**config.mk**
```make
export PLATFORM = asap7
export DESIGN_NAME = hazard_ctrl_flat
export DESIGN_NICKNAME = d
export VERILOG_FILES = /design/src/rtl/hazard_ctrl_pkg.sv /design/src/rtl/hazard_ctrl_if.sv /design/src/rtl/sat_counter.sv /design/src/rtl/hazard_ctrl.sv /design/src/flat_wrapper.sv
export SDC_FILE = /design/constraint.sdc
export NUM_CORES = 1
export LEC_CHECK = 0
export BUFFER_PORTS_ARGS = -buffer_cell BUFx2_ASAP7_75t_R
export CELL_PAD_IN_SITES_DETAIL_PLACEMENT = 2
export CELL_PAD_IN_SITES_GLOBAL_PLACEMENT = 2
export CORE_ASPECT_RATIO = 1.75
export CORE_MARGIN = 1
export CORE_UTILIZATION = 35
export CORNER = BC
export DETAILED_ROUTE_END_ITERATION = 6
export HOLD_SLACK_MARGIN = 15.0
export PLACE_DENSITY_LB_ADDON = 0.1
export RECOVER_POWER = 25
export REMOVE_ABC_BUFFERS = 1
export SYNTH_ARGS = -nofsm -noshare
export SYNTH_HDL_FRONTEND = slang
export SYNTH_SLANG_ARGS = --single-unit
```
**constraint.sdc**
```tcl
# times in ps, capacitances in fF
create_clock -name clk -period 280 [get_ports clk]
set_input_delay 0 -clock clk [delete_from_list [all_inputs] [get_ports clk]]
set_output_delay 0 -clock clk [all_outputs]
set_load 1 [all_outputs]
```
**src/rtl/hazard_ctrl_pkg.sv**
```systemverilog
`default_nettype none
// ============================================================================
//  Module      : hazard_ctrl_pkg
//  Description : Shared definitions for the pipeline hazard controller:
//                forward-select encodings, FSM state encoding, parameter
//                defaults and the operand-select priority function.
//  Ports       : none (package)
//  Revision    : 1.0 - initial release
// ============================================================================
package hazard_ctrl_pkg;

    localparam int REG_ADDR_WIDTH_DEF = 5;
    localparam int CNT_WIDTH_DEF      = 32;
    localparam int MEM_TIMEOUT_DEF    = 255;

    // ID operand mux select encoding
    typedef enum logic [1:0] {
        FWD_REG     = 2'b00,  // register file
        FWD_EX_ALU  = 2'b01,  // EX stage alu_out
        FWD_DMEM    = 2'b10,  // data memory read data
        FWD_MEM_ALU = 2'b11   // EX/MEM alu_out
    } fwd_sel_t;

    typedef enum logic [0:0] {
        ST_RUN      = 1'b0,
        ST_MEM_WAIT = 1'b1
    } hz_state_t;

    // Youngest producer wins. A load still in EX has no data yet, so it is
    // skipped here and handled by the load-use stall instead.
    function automatic fwd_sel_t fwd_select(
        input logic ex_hit,
        input logic ex_is_load,
        input logic mem_hit,
        input logic mem_is_load
    );
        if (ex_hit && !ex_is_load) begin
            return FWD_EX_ALU;
        end else if (mem_hit && mem_is_load) begin
            return FWD_DMEM;
        end else if (mem_hit) begin
            return FWD_MEM_ALU;
        end
        return FWD_REG;
    endfunction

endpackage
`default_nettype wire

```
**src/rtl/hazard_ctrl_if.sv**
```systemverilog
`default_nettype none
// ============================================================================
//  Module      : hazard_ctrl_if
//  Description : Bundle of pipeline status inputs and control outputs of the
//                hazard controller.
//  Ports       : master - pipeline side (drives ID/EX/MEM status, dmem_ready,
//                         IF_flush_in; receives enables, selects, counters)
//                slave  - hazard controller side
//  Revision    : 1.0 - initial release
// ============================================================================
interface hazard_ctrl_if
    import hazard_ctrl_pkg::*;
#(
    parameter int REG_ADDR_WIDTH = REG_ADDR_WIDTH_DEF,
    parameter int CNT_WIDTH      = CNT_WIDTH_DEF
);
    // ID stage consumer
    logic [REG_ADDR_WIDTH-1:0] IF_ID_rs1;
    logic [REG_ADDR_WIDTH-1:0] IF_ID_rs2;
    logic                      id_use_rs1;
    logic                      id_use_rs2;
    // EX stage producer
    logic [REG_ADDR_WIDTH-1:0] ID_EX_rd;
    logic                      ID_EX_reg_wr_en;
    logic                      ID_EX_mem_read;
    // MEM stage producer
    logic [REG_ADDR_WIDTH-1:0] EX_MEM_rd;
    logic                      EX_MEM_reg_wr_en;
    logic                      EX_MEM_mem_read;
    logic                      EX_MEM_mem_access;
    logic                      dmem_ready;
    logic                      IF_flush_in;
    // Controls
    logic                      pc_write;
    logic                      IF_ID_write;
    logic                      ID_EX_bubble;
    logic                      pipe_freeze;
    logic                      IF_flush;
    logic [1:0]                forward_comp1;
    logic [1:0]                forward_comp2;
    logic                      mem_timeout;
    logic [CNT_WIDTH-1:0]      stall_cnt;
    logic [CNT_WIDTH-1:0]      flush_cnt;

    modport master (
        output IF_ID_rs1, IF_ID_rs2, id_use_rs1, id_use_rs2,
        output ID_EX_rd, ID_EX_reg_wr_en, ID_EX_mem_read,
        output EX_MEM_rd, EX_MEM_reg_wr_en, EX_MEM_mem_read, EX_MEM_mem_access,
        output dmem_ready, IF_flush_in,
        input  pc_write, IF_ID_write, ID_EX_bubble, pipe_freeze, IF_flush,
        input  forward_comp1, forward_comp2, mem_timeout, stall_cnt, flush_cnt
    );

    modport slave (
        input  IF_ID_rs1, IF_ID_rs2, id_use_rs1, id_use_rs2,
        input  ID_EX_rd, ID_EX_reg_wr_en, ID_EX_mem_read,
        input  EX_MEM_rd, EX_MEM_reg_wr_en, EX_MEM_mem_read, EX_MEM_mem_access,
        input  dmem_ready, IF_flush_in,
        output pc_write, IF_ID_write, ID_EX_bubble, pipe_freeze, IF_flush,
        output forward_comp1, forward_comp2, mem_timeout, stall_cnt, flush_cnt
    );

endinterface
`default_nettype wire

```
**src/rtl/sat_counter.sv**
```systemverilog
`default_nettype none
// ============================================================================
//  Module      : sat_counter
//  Description : Up-counter that sticks at all-ones.
//  Ports       : clk   - clock, rising edge
//                rst   - synchronous active-high clear
//                inc   - count enable
//                count - current value
//  Revision    : 1.0 - initial release
// ============================================================================
module sat_counter #(
    parameter int WIDTH = 32
) (
    input  logic             clk,
    input  logic             rst,
    input  logic             inc,
    output logic [WIDTH-1:0] count
);

    logic [WIDTH-1:0] r_count;

    always_ff @(posedge clk) begin
        if (rst) begin
            r_count <= '0;
        end else if (inc && (r_count != '1)) begin
            r_count <= r_count + WIDTH'(1);
        end
    end

    assign count = r_count;

endmodule
`default_nettype wire

```
**src/rtl/hazard_ctrl.sv**
```systemverilog
`default_nettype none
// ============================================================================
//  Module      : hazard_ctrl
//  Description : Pipeline hazard controller. Generates ID operand forward
//                selects, load-use stalls, data-memory wait freezes with a
//                timeout, gated IF flush and stall/flush performance counters.
//  Ports       : clk     - clock, rising edge
//                reset_n - synchronous reset, active HIGH despite the name
//                bus     - hazard_ctrl_if.slave (pipeline status in,
//                          enables/selects/flags/counters out)
//  Revision    : 1.0 - initial release
// ============================================================================
module hazard_ctrl
    import hazard_ctrl_pkg::*;
#(
    parameter int REG_ADDR_WIDTH = REG_ADDR_WIDTH_DEF,
    parameter int CNT_WIDTH      = CNT_WIDTH_DEF,
    parameter int MEM_TIMEOUT    = MEM_TIMEOUT_DEF
) (
    input  logic         clk,
    input  logic         reset_n,
    hazard_ctrl_if.slave bus
);

    localparam int                        WAIT_W     = $clog2(MEM_TIMEOUT + 1);
    localparam logic [WAIT_W-1:0]         WAIT_LIMIT = WAIT_W'(MEM_TIMEOUT);
    localparam logic [REG_ADDR_WIDTH-1:0] REG_X0     = '0;

    hz_state_t         r_state;
    hz_state_t         w_state_nxt;
    logic [WAIT_W-1:0] r_wait_cnt;
    logic              r_mem_timeout;

    logic w_ex_hit1, w_ex_hit2, w_mem_hit1, w_mem_hit2;
    logic w_load_use;
    logic w_freeze;
    logic w_timeout;
    logic w_pc_write, w_if_id_write, w_bubble, w_if_flush;

    // ------------------------------------------------------------------
    // Producer/consumer matching. Writes to x0 are never real results.
    // MEM/WB producers are intentionally absent: the register file
    // writes through in the same cycle.
    // ------------------------------------------------------------------
    always_comb begin
        w_ex_hit1  = bus.ID_EX_reg_wr_en && (bus.ID_EX_rd != REG_X0)
                     && (bus.ID_EX_rd == bus.IF_ID_rs1) && bus.id_use_rs1;
        w_ex_hit2  = bus.ID_EX_reg_wr_en && (bus.ID_EX_rd != REG_X0)
                     && (bus.ID_EX_rd == bus.IF_ID_rs2) && bus.id_use_rs2;
        w_mem_hit1 = bus.EX_MEM_reg_wr_en && (bus.EX_MEM_rd != REG_X0)
                     && (bus.EX_MEM_rd == bus.IF_ID_rs1) && bus.id_use_rs1;
        w_mem_hit2 = bus.EX_MEM_reg_wr_en && (bus.EX_MEM_rd != REG_X0)
                     && (bus.EX_MEM_rd == bus.IF_ID_rs2) && bus.id_use_rs2;
        w_load_use = (w_ex_hit1 || w_ex_hit2) && bus.ID_EX_mem_read;
    end

    // Selects are independent of stall/freeze so they stay valid while
    // the pipeline is held.
    assign bus.forward_comp1 = fwd_select(w_ex_hit1, bus.ID_EX_mem_read,
                                          w_mem_hit1, bus.EX_MEM_mem_read);
    assign bus.forward_comp2 = fwd_select(w_ex_hit2, bus.ID_EX_mem_read,
                                          w_mem_hit2, bus.EX_MEM_mem_read);

    // ------------------------------------------------------------------
    // Memory-wait FSM: state register
    // ------------------------------------------------------------------
    always_ff @(posedge clk) begin
        if (reset_n) begin
            r_state <= ST_RUN;
        end else begin
            r_state <= w_state_nxt;
        end
    end

    // ------------------------------------------------------------------
    // Memory-wait FSM: next state and pipeline controls.
    // The freeze is released combinationally in the cycle dmem_ready rises
    // (or the wait times out) so the held access retires that same cycle
    // and does not immediately re-trigger a wait from RUN.
    // ------------------------------------------------------------------
    always_comb begin
        w_state_nxt   = r_state;
        w_freeze      = 1'b0;
        w_timeout     = 1'b0;
        unique case (r_state)
            ST_RUN: begin
                if (bus.EX_MEM_mem_access && !bus.dmem_ready) begin
                    w_freeze    = 1'b1;
                    w_state_nxt = ST_MEM_WAIT;
                end
            end
            ST_MEM_WAIT: begin
                if (bus.dmem_ready) begin
                    w_state_nxt = ST_RUN;
                end else if (r_wait_cnt == WAIT_LIMIT) begin
                    w_timeout   = 1'b1;
                    w_state_nxt = ST_RUN;
                end else begin
                    w_freeze    = 1'b1;
                end
            end
            default: w_state_nxt = ST_RUN;
        endcase

        // Priority: freeze > load-use stall > flush
        w_pc_write    = 1'b1;
        w_if_id_write = 1'b1;
        w_bubble      = 1'b0;
        w_if_flush    = bus.IF_flush_in;
        if (w_freeze) begin
            w_pc_write    = 1'b0;
            w_if_id_write = 1'b0;
            w_if_flush    = 1'b0;
        end else if (w_load_use) begin
            w_pc_write    = 1'b0;
            w_if_id_write = 1'b0;
            w_bubble      = 1'b1;
            w_if_flush    = 1'b0;
        end
    end

    // Wait counter holds the ordinal of the current MEM_WAIT cycle (1 on
    // the first), so the access is frozen for MEM_TIMEOUT cycles in total
    // (the RUN cycle that detected it plus MEM_TIMEOUT-1 waiting cycles)
    // before the timeout cycle releases it.
    always_ff @(posedge clk) begin
        if (reset_n) begin
            r_wait_cnt    <= '0;
            r_mem_timeout <= 1'b0;
        end else begin
            if (r_state == ST_RUN) begin
                r_wait_cnt <= WAIT_W'(1);
            end else if (w_state_nxt == ST_MEM_WAIT) begin
                r_wait_cnt <= r_wait_cnt + WAIT_W'(1);
            end
            if (w_timeout) begin
                r_mem_timeout <= 1'b1;
            end
        end
    end

    assign bus.pc_write     = w_pc_write;
    assign bus.IF_ID_write  = w_if_id_write;
    assign bus.ID_EX_bubble = w_bubble;
    assign bus.pipe_freeze  = w_freeze;
    assign bus.IF_flush     = w_if_flush;
    assign bus.mem_timeout  = r_mem_timeout;

    // ------------------------------------------------------------------
    // Performance counters
    // ------------------------------------------------------------------
    sat_counter #(
        .WIDTH (CNT_WIDTH)
    ) u_stall_cnt (
        .clk   (clk),
        .rst   (reset_n),
        .inc   (~w_pc_write),
        .count (bus.stall_cnt)
    );

    sat_counter #(
        .WIDTH (CNT_WIDTH)
    ) u_flush_cnt (
        .clk   (clk),
        .rst   (reset_n),
        .inc   (w_if_flush),
        .count (bus.flush_cnt)
    );

endmodule
`default_nettype wire

```
**src/flat_wrapper.sv**
```systemverilog
// flat-port wrapper written by rule: the top's interface ports become plain ports
module hazard_ctrl_flat import hazard_ctrl_pkg::*;
#(
    parameter int REG_ADDR_WIDTH = REG_ADDR_WIDTH_DEF,
    parameter int CNT_WIDTH      = CNT_WIDTH_DEF,
    parameter int MEM_TIMEOUT    = MEM_TIMEOUT_DEF
)
  (clk, reset_n, bus_IF_ID_rs1, bus_IF_ID_rs2, bus_id_use_rs1, bus_id_use_rs2, bus_ID_EX_rd, bus_ID_EX_reg_wr_en, bus_ID_EX_mem_read, bus_EX_MEM_rd, bus_EX_MEM_reg_wr_en, bus_EX_MEM_mem_read, bus_EX_MEM_mem_access, bus_dmem_ready, bus_IF_flush_in, bus_pc_write, bus_IF_ID_write, bus_ID_EX_bubble, bus_pipe_freeze, bus_IF_flush, bus_forward_comp1, bus_forward_comp2, bus_mem_timeout, bus_stall_cnt, bus_flush_cnt);
  hazard_ctrl_if #(.REG_ADDR_WIDTH(REG_ADDR_WIDTH), .CNT_WIDTH(CNT_WIDTH)) bus_i ();
  input  logic clk;
  input  logic reset_n;
  input wire logic [$bits(bus_i.IF_ID_rs1)-1:0] bus_IF_ID_rs1;
  input wire logic [$bits(bus_i.IF_ID_rs2)-1:0] bus_IF_ID_rs2;
  input wire logic [$bits(bus_i.id_use_rs1)-1:0] bus_id_use_rs1;
  input wire logic [$bits(bus_i.id_use_rs2)-1:0] bus_id_use_rs2;
  input wire logic [$bits(bus_i.ID_EX_rd)-1:0] bus_ID_EX_rd;
  input wire logic [$bits(bus_i.ID_EX_reg_wr_en)-1:0] bus_ID_EX_reg_wr_en;
  input wire logic [$bits(bus_i.ID_EX_mem_read)-1:0] bus_ID_EX_mem_read;
  input wire logic [$bits(bus_i.EX_MEM_rd)-1:0] bus_EX_MEM_rd;
  input wire logic [$bits(bus_i.EX_MEM_reg_wr_en)-1:0] bus_EX_MEM_reg_wr_en;
  input wire logic [$bits(bus_i.EX_MEM_mem_read)-1:0] bus_EX_MEM_mem_read;
  input wire logic [$bits(bus_i.EX_MEM_mem_access)-1:0] bus_EX_MEM_mem_access;
  input wire logic [$bits(bus_i.dmem_ready)-1:0] bus_dmem_ready;
  input wire logic [$bits(bus_i.IF_flush_in)-1:0] bus_IF_flush_in;
  output wire logic [$bits(bus_i.pc_write)-1:0] bus_pc_write;
  output wire logic [$bits(bus_i.IF_ID_write)-1:0] bus_IF_ID_write;
  output wire logic [$bits(bus_i.ID_EX_bubble)-1:0] bus_ID_EX_bubble;
  output wire logic [$bits(bus_i.pipe_freeze)-1:0] bus_pipe_freeze;
  output wire logic [$bits(bus_i.IF_flush)-1:0] bus_IF_flush;
  output wire logic [$bits(bus_i.forward_comp1)-1:0] bus_forward_comp1;
  output wire logic [$bits(bus_i.forward_comp2)-1:0] bus_forward_comp2;
  output wire logic [$bits(bus_i.mem_timeout)-1:0] bus_mem_timeout;
  output wire logic [$bits(bus_i.stall_cnt)-1:0] bus_stall_cnt;
  output wire logic [$bits(bus_i.flush_cnt)-1:0] bus_flush_cnt;
  assign bus_i.IF_ID_rs1 = bus_IF_ID_rs1;
  assign bus_i.IF_ID_rs2 = bus_IF_ID_rs2;
  assign bus_i.id_use_rs1 = bus_id_use_rs1;
  assign bus_i.id_use_rs2 = bus_id_use_rs2;
  assign bus_i.ID_EX_rd = bus_ID_EX_rd;
  assign bus_i.ID_EX_reg_wr_en = bus_ID_EX_reg_wr_en;
  assign bus_i.ID_EX_mem_read = bus_ID_EX_mem_read;
  assign bus_i.EX_MEM_rd = bus_EX_MEM_rd;
  assign bus_i.EX_MEM_reg_wr_en = bus_EX_MEM_reg_wr_en;
  assign bus_i.EX_MEM_mem_read = bus_EX_MEM_mem_read;
  assign bus_i.EX_MEM_mem_access = bus_EX_MEM_mem_access;
  assign bus_i.dmem_ready = bus_dmem_ready;
  assign bus_i.IF_flush_in = bus_IF_flush_in;
  assign bus_pc_write = bus_i.pc_write;
  assign bus_IF_ID_write = bus_i.IF_ID_write;
  assign bus_ID_EX_bubble = bus_i.ID_EX_bubble;
  assign bus_pipe_freeze = bus_i.pipe_freeze;
  assign bus_IF_flush = bus_i.IF_flush;
  assign bus_forward_comp1 = bus_i.forward_comp1;
  assign bus_forward_comp2 = bus_i.forward_comp2;
  assign bus_mem_timeout = bus_i.mem_timeout;
  assign bus_stall_cnt = bus_i.stall_cnt;
  assign bus_flush_cnt = bus_i.flush_cnt;
  hazard_ctrl #(.REG_ADDR_WIDTH(REG_ADDR_WIDTH), .CNT_WIDTH(CNT_WIDTH), .MEM_TIMEOUT(MEM_TIMEOUT)) u_core (.clk(clk), .reset_n(reset_n), .bus(bus_i));
endmodule
```
==> results_dict.tcl, run 1 <==
set metrics [dict create \
    m2_length_um 598 \
    portBuffers 104 \
    numCtsBuffers 9 \
    ctsLongestPathBuffers 2 \
    grtUsageTotal_pct 8.735 \
    critPathLaunchType "flip-flop" \
    hold_ws_ps 18.08 \
    dieWidth_um 12.26 \
    n_antenna_cell 0 \
    grt_pass1_wl_um 2750 \
    place_congestion 0.5309 \
    yosys.area.top_type "DFFHQNx1" \
    synth_cell_types 36 \
    synth-seq-area-share_pct 33.49 \
    crit_type "flip-flop to primary output" \
    synth_area_per_cell_um2 0.1241 \
    fp-row-count 66 \
    grt_max_degree 30 \
    period_minus_slack_ps 267.0 \
    grt_pass1_vias 5546 \
    routed_wirelength_um 1734 \
    final_nets 685 \
    grt_remaining_overflow 0 \
    setup_tns_ps 0 \
    rrSetupSlack_ps 16 \
    dpl.hpwl_um 1337 \
    detail-route-antenna-nets 0 \
    fillCellCount 1261 \
    path_max_fanout 10 \
    status "finished, final reports clean" \
    ys_seq_elements 74 \
    path_clk_slew_ps 19 \
    chipHeight_um 19.95 \
    pin_count 105 \
    layout_common_cells "BUFx2, INVx1, DFFHQNx1, BUFx3" \
    clock_latency_ps 49 \
    period_share_pct 95.34 \
    drtIter0Drc 64 \
    cts_tree "built" \
    final_layout_size_suffix_gt1_share_pct 41.58 \
    num_vias 5210 \
    clock_sinks 74 \
    area.growth.synth_to_final_pct 23.33 \
    post_drt_wl_per_cell_um 2.192 \
    seq_area_um2 21.59 \
    htree_levels 3 \
    vdd_ir_drop_max_mv 2.911 \
    synth_top_area_share_pct 33.49 \
    synthesis.area_um2 64.43 \
    dr.pass1.iters 3 \
    synthTopCellsByArea "DFFHQNx1, OAI21x1, OA211x2" \
    hold_path_class "input pin to flip-flop" \
    start_util_pct 35.43 \
    dieArea_um2 244.5 \
    dp_slack_ps 20.02 \
    mostFrequentLayoutCell "BUFx2" \
    final_util_pct 43.69 \
    max_clock_freq_mhz 3746 \
    drc 0 \
    rsz0062_at_grt "no" \
    maxCapViolations 0 \
    netlist_instances 519 \
    power_density_nw_per_um2 9979 \
    fin_ws_ps 13.03 \
    multi_input_area_um2 36.77 \
    setup-violations-final 0 \
    vias_per_cell 6.587 \
    fin_skew_ps 3.933 \
    power_leakage_nw 50.94 \
    core-area_um2 181.9 \
    wl_m3_um 984 \
    max_slew_margin_pct 73.53 \
    drv_slew 0 \
    wl_m4_um 78 \
    finalHoldViolCount 0 \
    ys_warn_count 1 \
    arrival_ps 267 \
    cp.required_ps 280 \
    worst_pin_slew_ps 84.71 \
    end_kind "primary output" \
    root_buffer "BUFx4" \
]
[final timing paths]
check	startpoint	endpoint	depth (start not counted)
worst max-delay path	u_core.r_wait_cnt[1]	bus_pc_write	9
worst min-delay path	bus_dmem_ready	u_core.bus.mem_timeout	7
worst max register to register	u_core.u_flush_cnt.count[1]	u_core.u_flush_cnt.count[14]	6
worst min register to register	u_core.u_stall_cnt.count[31]	u_core.u_stall_cnt.count[31]	1
[sequential cells by signal (all words and copies together) (netlist names)]
register	count
u_core.u_flush_cnt.count	32
u_core.u_stall_cnt.count	32
u_core.r_wait_cnt	8
u_core.bus.mem_timeout	1
u_core.r_state	1
[logic make-up after synthesis]
| family | after synthesis | share of synthesized area, % |
|---|---|---|
| buffers and inverters | 110 | 9.459 |
| AOI/OAI and AO/OA | 113 | 21.07 |
| and+or+nand+nor | 198 | 30.01 |
| DFF | 74 | 33.49 |
| xor gates and xnor gates | 24 | 5.974 |
[metal layers]
| layer | share of wire [%] | vias up | GRT usage (%) |
|---|---|---|---|
| M7 | 0 | - | 0 |
| M6 | 0 | 0 | 0 |
| M5 | 4.2 | 0 | 2.906 |
| M4 | 4.5 | 76 | 2.027 |
| M3 | 57 | 159 | 21.00 |
| M2 | 34 | 2856 | 15.84 |
| M1 | - | 2119 | - |
[report_power, final]
| group | switching (mW) | leakage [nW] | internal, mW |
|---|---|---|---|
| registers | 0.00323 | 12.2 | 0.398 |
| clock network | 0.160 | 1.45 | 0.136 |
| logic | 0.0476 | 37.3 | 0.0475 |
[stage by stage]
step	instance area, um2	power (mW)	instances
after global routing	79.46	0.8108	791
after global placement	75.45	0.5041	748
after floorplan	61.80	0.4696	488
after CTS	78.38	0.7929	779
final	79.46	0.7929	791
after detailed placement	75.45	0.5054	748
[synth_stat cells]
library cell / count
XOR2x2: 3
OR3x1: 35
XNOR2x2: 21
AND4x1: 8
AOI221x1: 1
AND2x2: 9
OR2x2: 12
NAND2x1: 8
AND3x1: 27
AND3x2: 1
BUFx12f: 1
AO31x2: 6
OA211x2: 30
OR5x1: 15
BUFx3: 2
NOR2x1: 24
OR2x4: 1
INVx2: 1
AND4x2: 1
OR4x1: 34
BUFx6f: 2
OR3x4: 2
OR3x2: 2
OA21x2: 6
AOI21x1: 8
OAI21x1: 31
AND5x1: 9
OA31x2: 1
DFFHQNx1: 74
OR4x2: 5
AOI211x1: 5
BUFx2: 26
AO32x1: 1
NOR3x1: 5
INVx1: 78
AO21x1: 24
[final cells by class]
class                           instances  share of cell area [%]
Inverter                               79                   4.367
Clock inverter                          5                  0.5321
Sequential cell                        74                   27.17
Timing Repair Buffer                  155                   15.06
Multi-Input combinational cell        335                   46.28
Clock buffer                           11                   1.743
Tap cell                              132                   4.844
[repair_timing]
| item | CTS | global route |
|---|---|---|
| setup endpoints to repair | 2 | 2 |
| hold endpoints to repair | 27 | 0 |
| cloned | 0 | 0 |
| pin swaps | 1 | 2 |
| setup buffers | 2 | 12 |
| hold buffers | 13 | 0 |
| resized for setup | 0 | 2 |
[critical path, stage by stage (launching register included)]
cell and delay (ps):
DFFHQNx2 49, OR3x2 32, OR3x1 26, NAND2x1 15, INVx2 9, AO21x1 20, INVx1 10, BUFx3 20
BUFx6f 18, BUFx2 15
(Power assumes the default switching activity.)
==> run 2, diff against run 1 <==
Settings changed: PLACE_DENSITY set to 0.84, PLACE_DENSITY_LB_ADDON 0.1 to not set.
==> results_dict.tcl, run 2 (synthesis results as in run 1) <==
set metrics [dict create \
    final_cells 778 \
    dieArea_um2 244.5 \
    p_total_mw 0.8115 \
    layout_common_cells "BUFx2, INVx1, DFFHQNx1, OR3x1, OR4x1" \
    chipHeight_um 19.95 \
    dp_slack_ps 10.89 \
    drtIter0Drc 62 \
    grt_max_degree 32 \
    area.growth.synth_to_final_pct 22.00 \
    dieWidth_um 12.26 \
    power_leakage_nw 49.51 \
    grt_pass1_wl_um 2726 \
    final_nets 672 \
    clock_sinks 74 \
    setup_tns_ps 0 \
    place_inst 749 \
    finalHoldViolCount 0 \
    post_dp_cell_area_um2 75.66 \
    core-area_um2 181.9 \
    seq_area_um2 21.58 \
    max_clock_freq_mhz 3748 \
    pin_count 105 \
    dpl.hpwl_um 1359 \
    portBuffers 104 \
    power_density_nw_per_um2 10320 \
    cts_tree "built" \
    fp-row-count 66 \
    clock_latency_ps 49 \
    cp.required_ps 280 \
    arrival_ps 267 \
    crit_type "flip-flop to primary output" \
    period_minus_slack_ps 266.8 \
    dr.pass1.iters 4 \
    grt_pass1_vias 5597 \
    final_util_pct 43.22 \
    fin_skew_ps 3.861 \
    vias_per_cell 6.653 \
    worst_pin_slew_ps 117.2 \
    fin_ws_ps 13.22 \
    routed_wirelength_um 1726 \
    detail-route-antenna-nets 0 \
    setup-violations-final 0 \
    grtUsageTotal_pct 8.726 \
    root_buffer "BUFx4" \
    htree_levels 3 \
    post_drt_wl_per_cell_um 2.219 \
    mostFrequentLayoutCell "BUFx2" \
    postLayoutCellArea_um2 78.60 \
    hold_path_class "input pin to flip-flop" \
    critPathLaunchType "flip-flop" \
    hold_ws_ps 20.45 \
    rsz0062_at_grt "no" \
    start_util_pct 35.43 \
    path_clk_slew_ps 17 \
    max_slew_margin_pct 63.38 \
    path_max_fanout 12 \
    fillCellCount 1190 \
    num_vias 5176 \
    period_share_pct 95.28 \
    place_congestion 0.5231 \
    maxCapViolations 0 \
    ctsLongestPathBuffers 2 \
    rrSetupSlack_ps 19 \
    final_layout_size_suffix_gt1_share_pct 40.25 \
    status "finished, final reports clean" \
    drv_slew 0 \
    n_antenna_cell 0 \
    drc 0 \
    numCtsBuffers 9 \
    end_kind "primary output" \
    multi_input_area_um2 36.76 \
    vdd_ir_drop_max_mv 3.390 \
    grt_remaining_overflow 0 \
]
-- run 2: per-layer routing --
metal | track usage [%] | vias up | part of all wire (%) | routed length [um]
M7 | 0 | - | 0 | 0
M6 | 0 | 0 | 0 | 0
M5 | 2.469 | 0 | 3.2 | 55
M4 | 2.436 | 51 | 5.9 | 101
M3 | 21.98 | 208 | 59 | 1016
M2 | 14.60 | 2824 | 32 | 553
M1 | - | 2093 | - | -
-- run 2: where the power goes --
part / switching [mW] / internal, mW / leakage, nW
Clock: 0.149 / 0.166 / 1.63
Combinational: 0.0479 / 0.0464 / 35.7
Sequential: 0.00289 / 0.399 / 12.2
-- run 2: area by class of cell --
type	instances	area share, %
Sequential cell	74	27.45
Timing Repair Buffer	142	13.93
Tap cell	132	4.897
Clock buffer	14	2.300
Multi-Input combinational cell	335	46.76
Clock inverter	2	0.2226
Inverter	79	4.433
-- run 2: timing repair --
| item | CTS | global route |
|---|---|---|
| setup buffers | 0 | 0 |
| setup endpoints to repair | 2 | 0 |
| resized for setup | 1 | 0 |
| hold buffers | 13 | 0 |
| hold endpoints to repair | 33 | 0 |
-- run 2: final timing paths --
path,startpoint,end,depth (start not counted)
max,u_core.r_wait_cnt[5],bus_IF_ID_write,8
min reg2reg,u_core.r_wait_cnt[7],u_core.r_wait_cnt[7],1
min,bus_ID_EX_reg_wr_en,u_core.u_flush_cnt.count[21],6
max reg2reg,u_core.u_flush_cnt.count[2],u_core.u_flush_cnt.count[14],6
-- run 2: critical path, cell delays in order (launching register included) --
cell	delay [ps]
DFFHQNx1	45
OR5x1	42
OR3x1	26
NAND2x1	15
INVx2	9
AO21x1	21
INVx2	22
BUFx6f	21
BUFx2	15
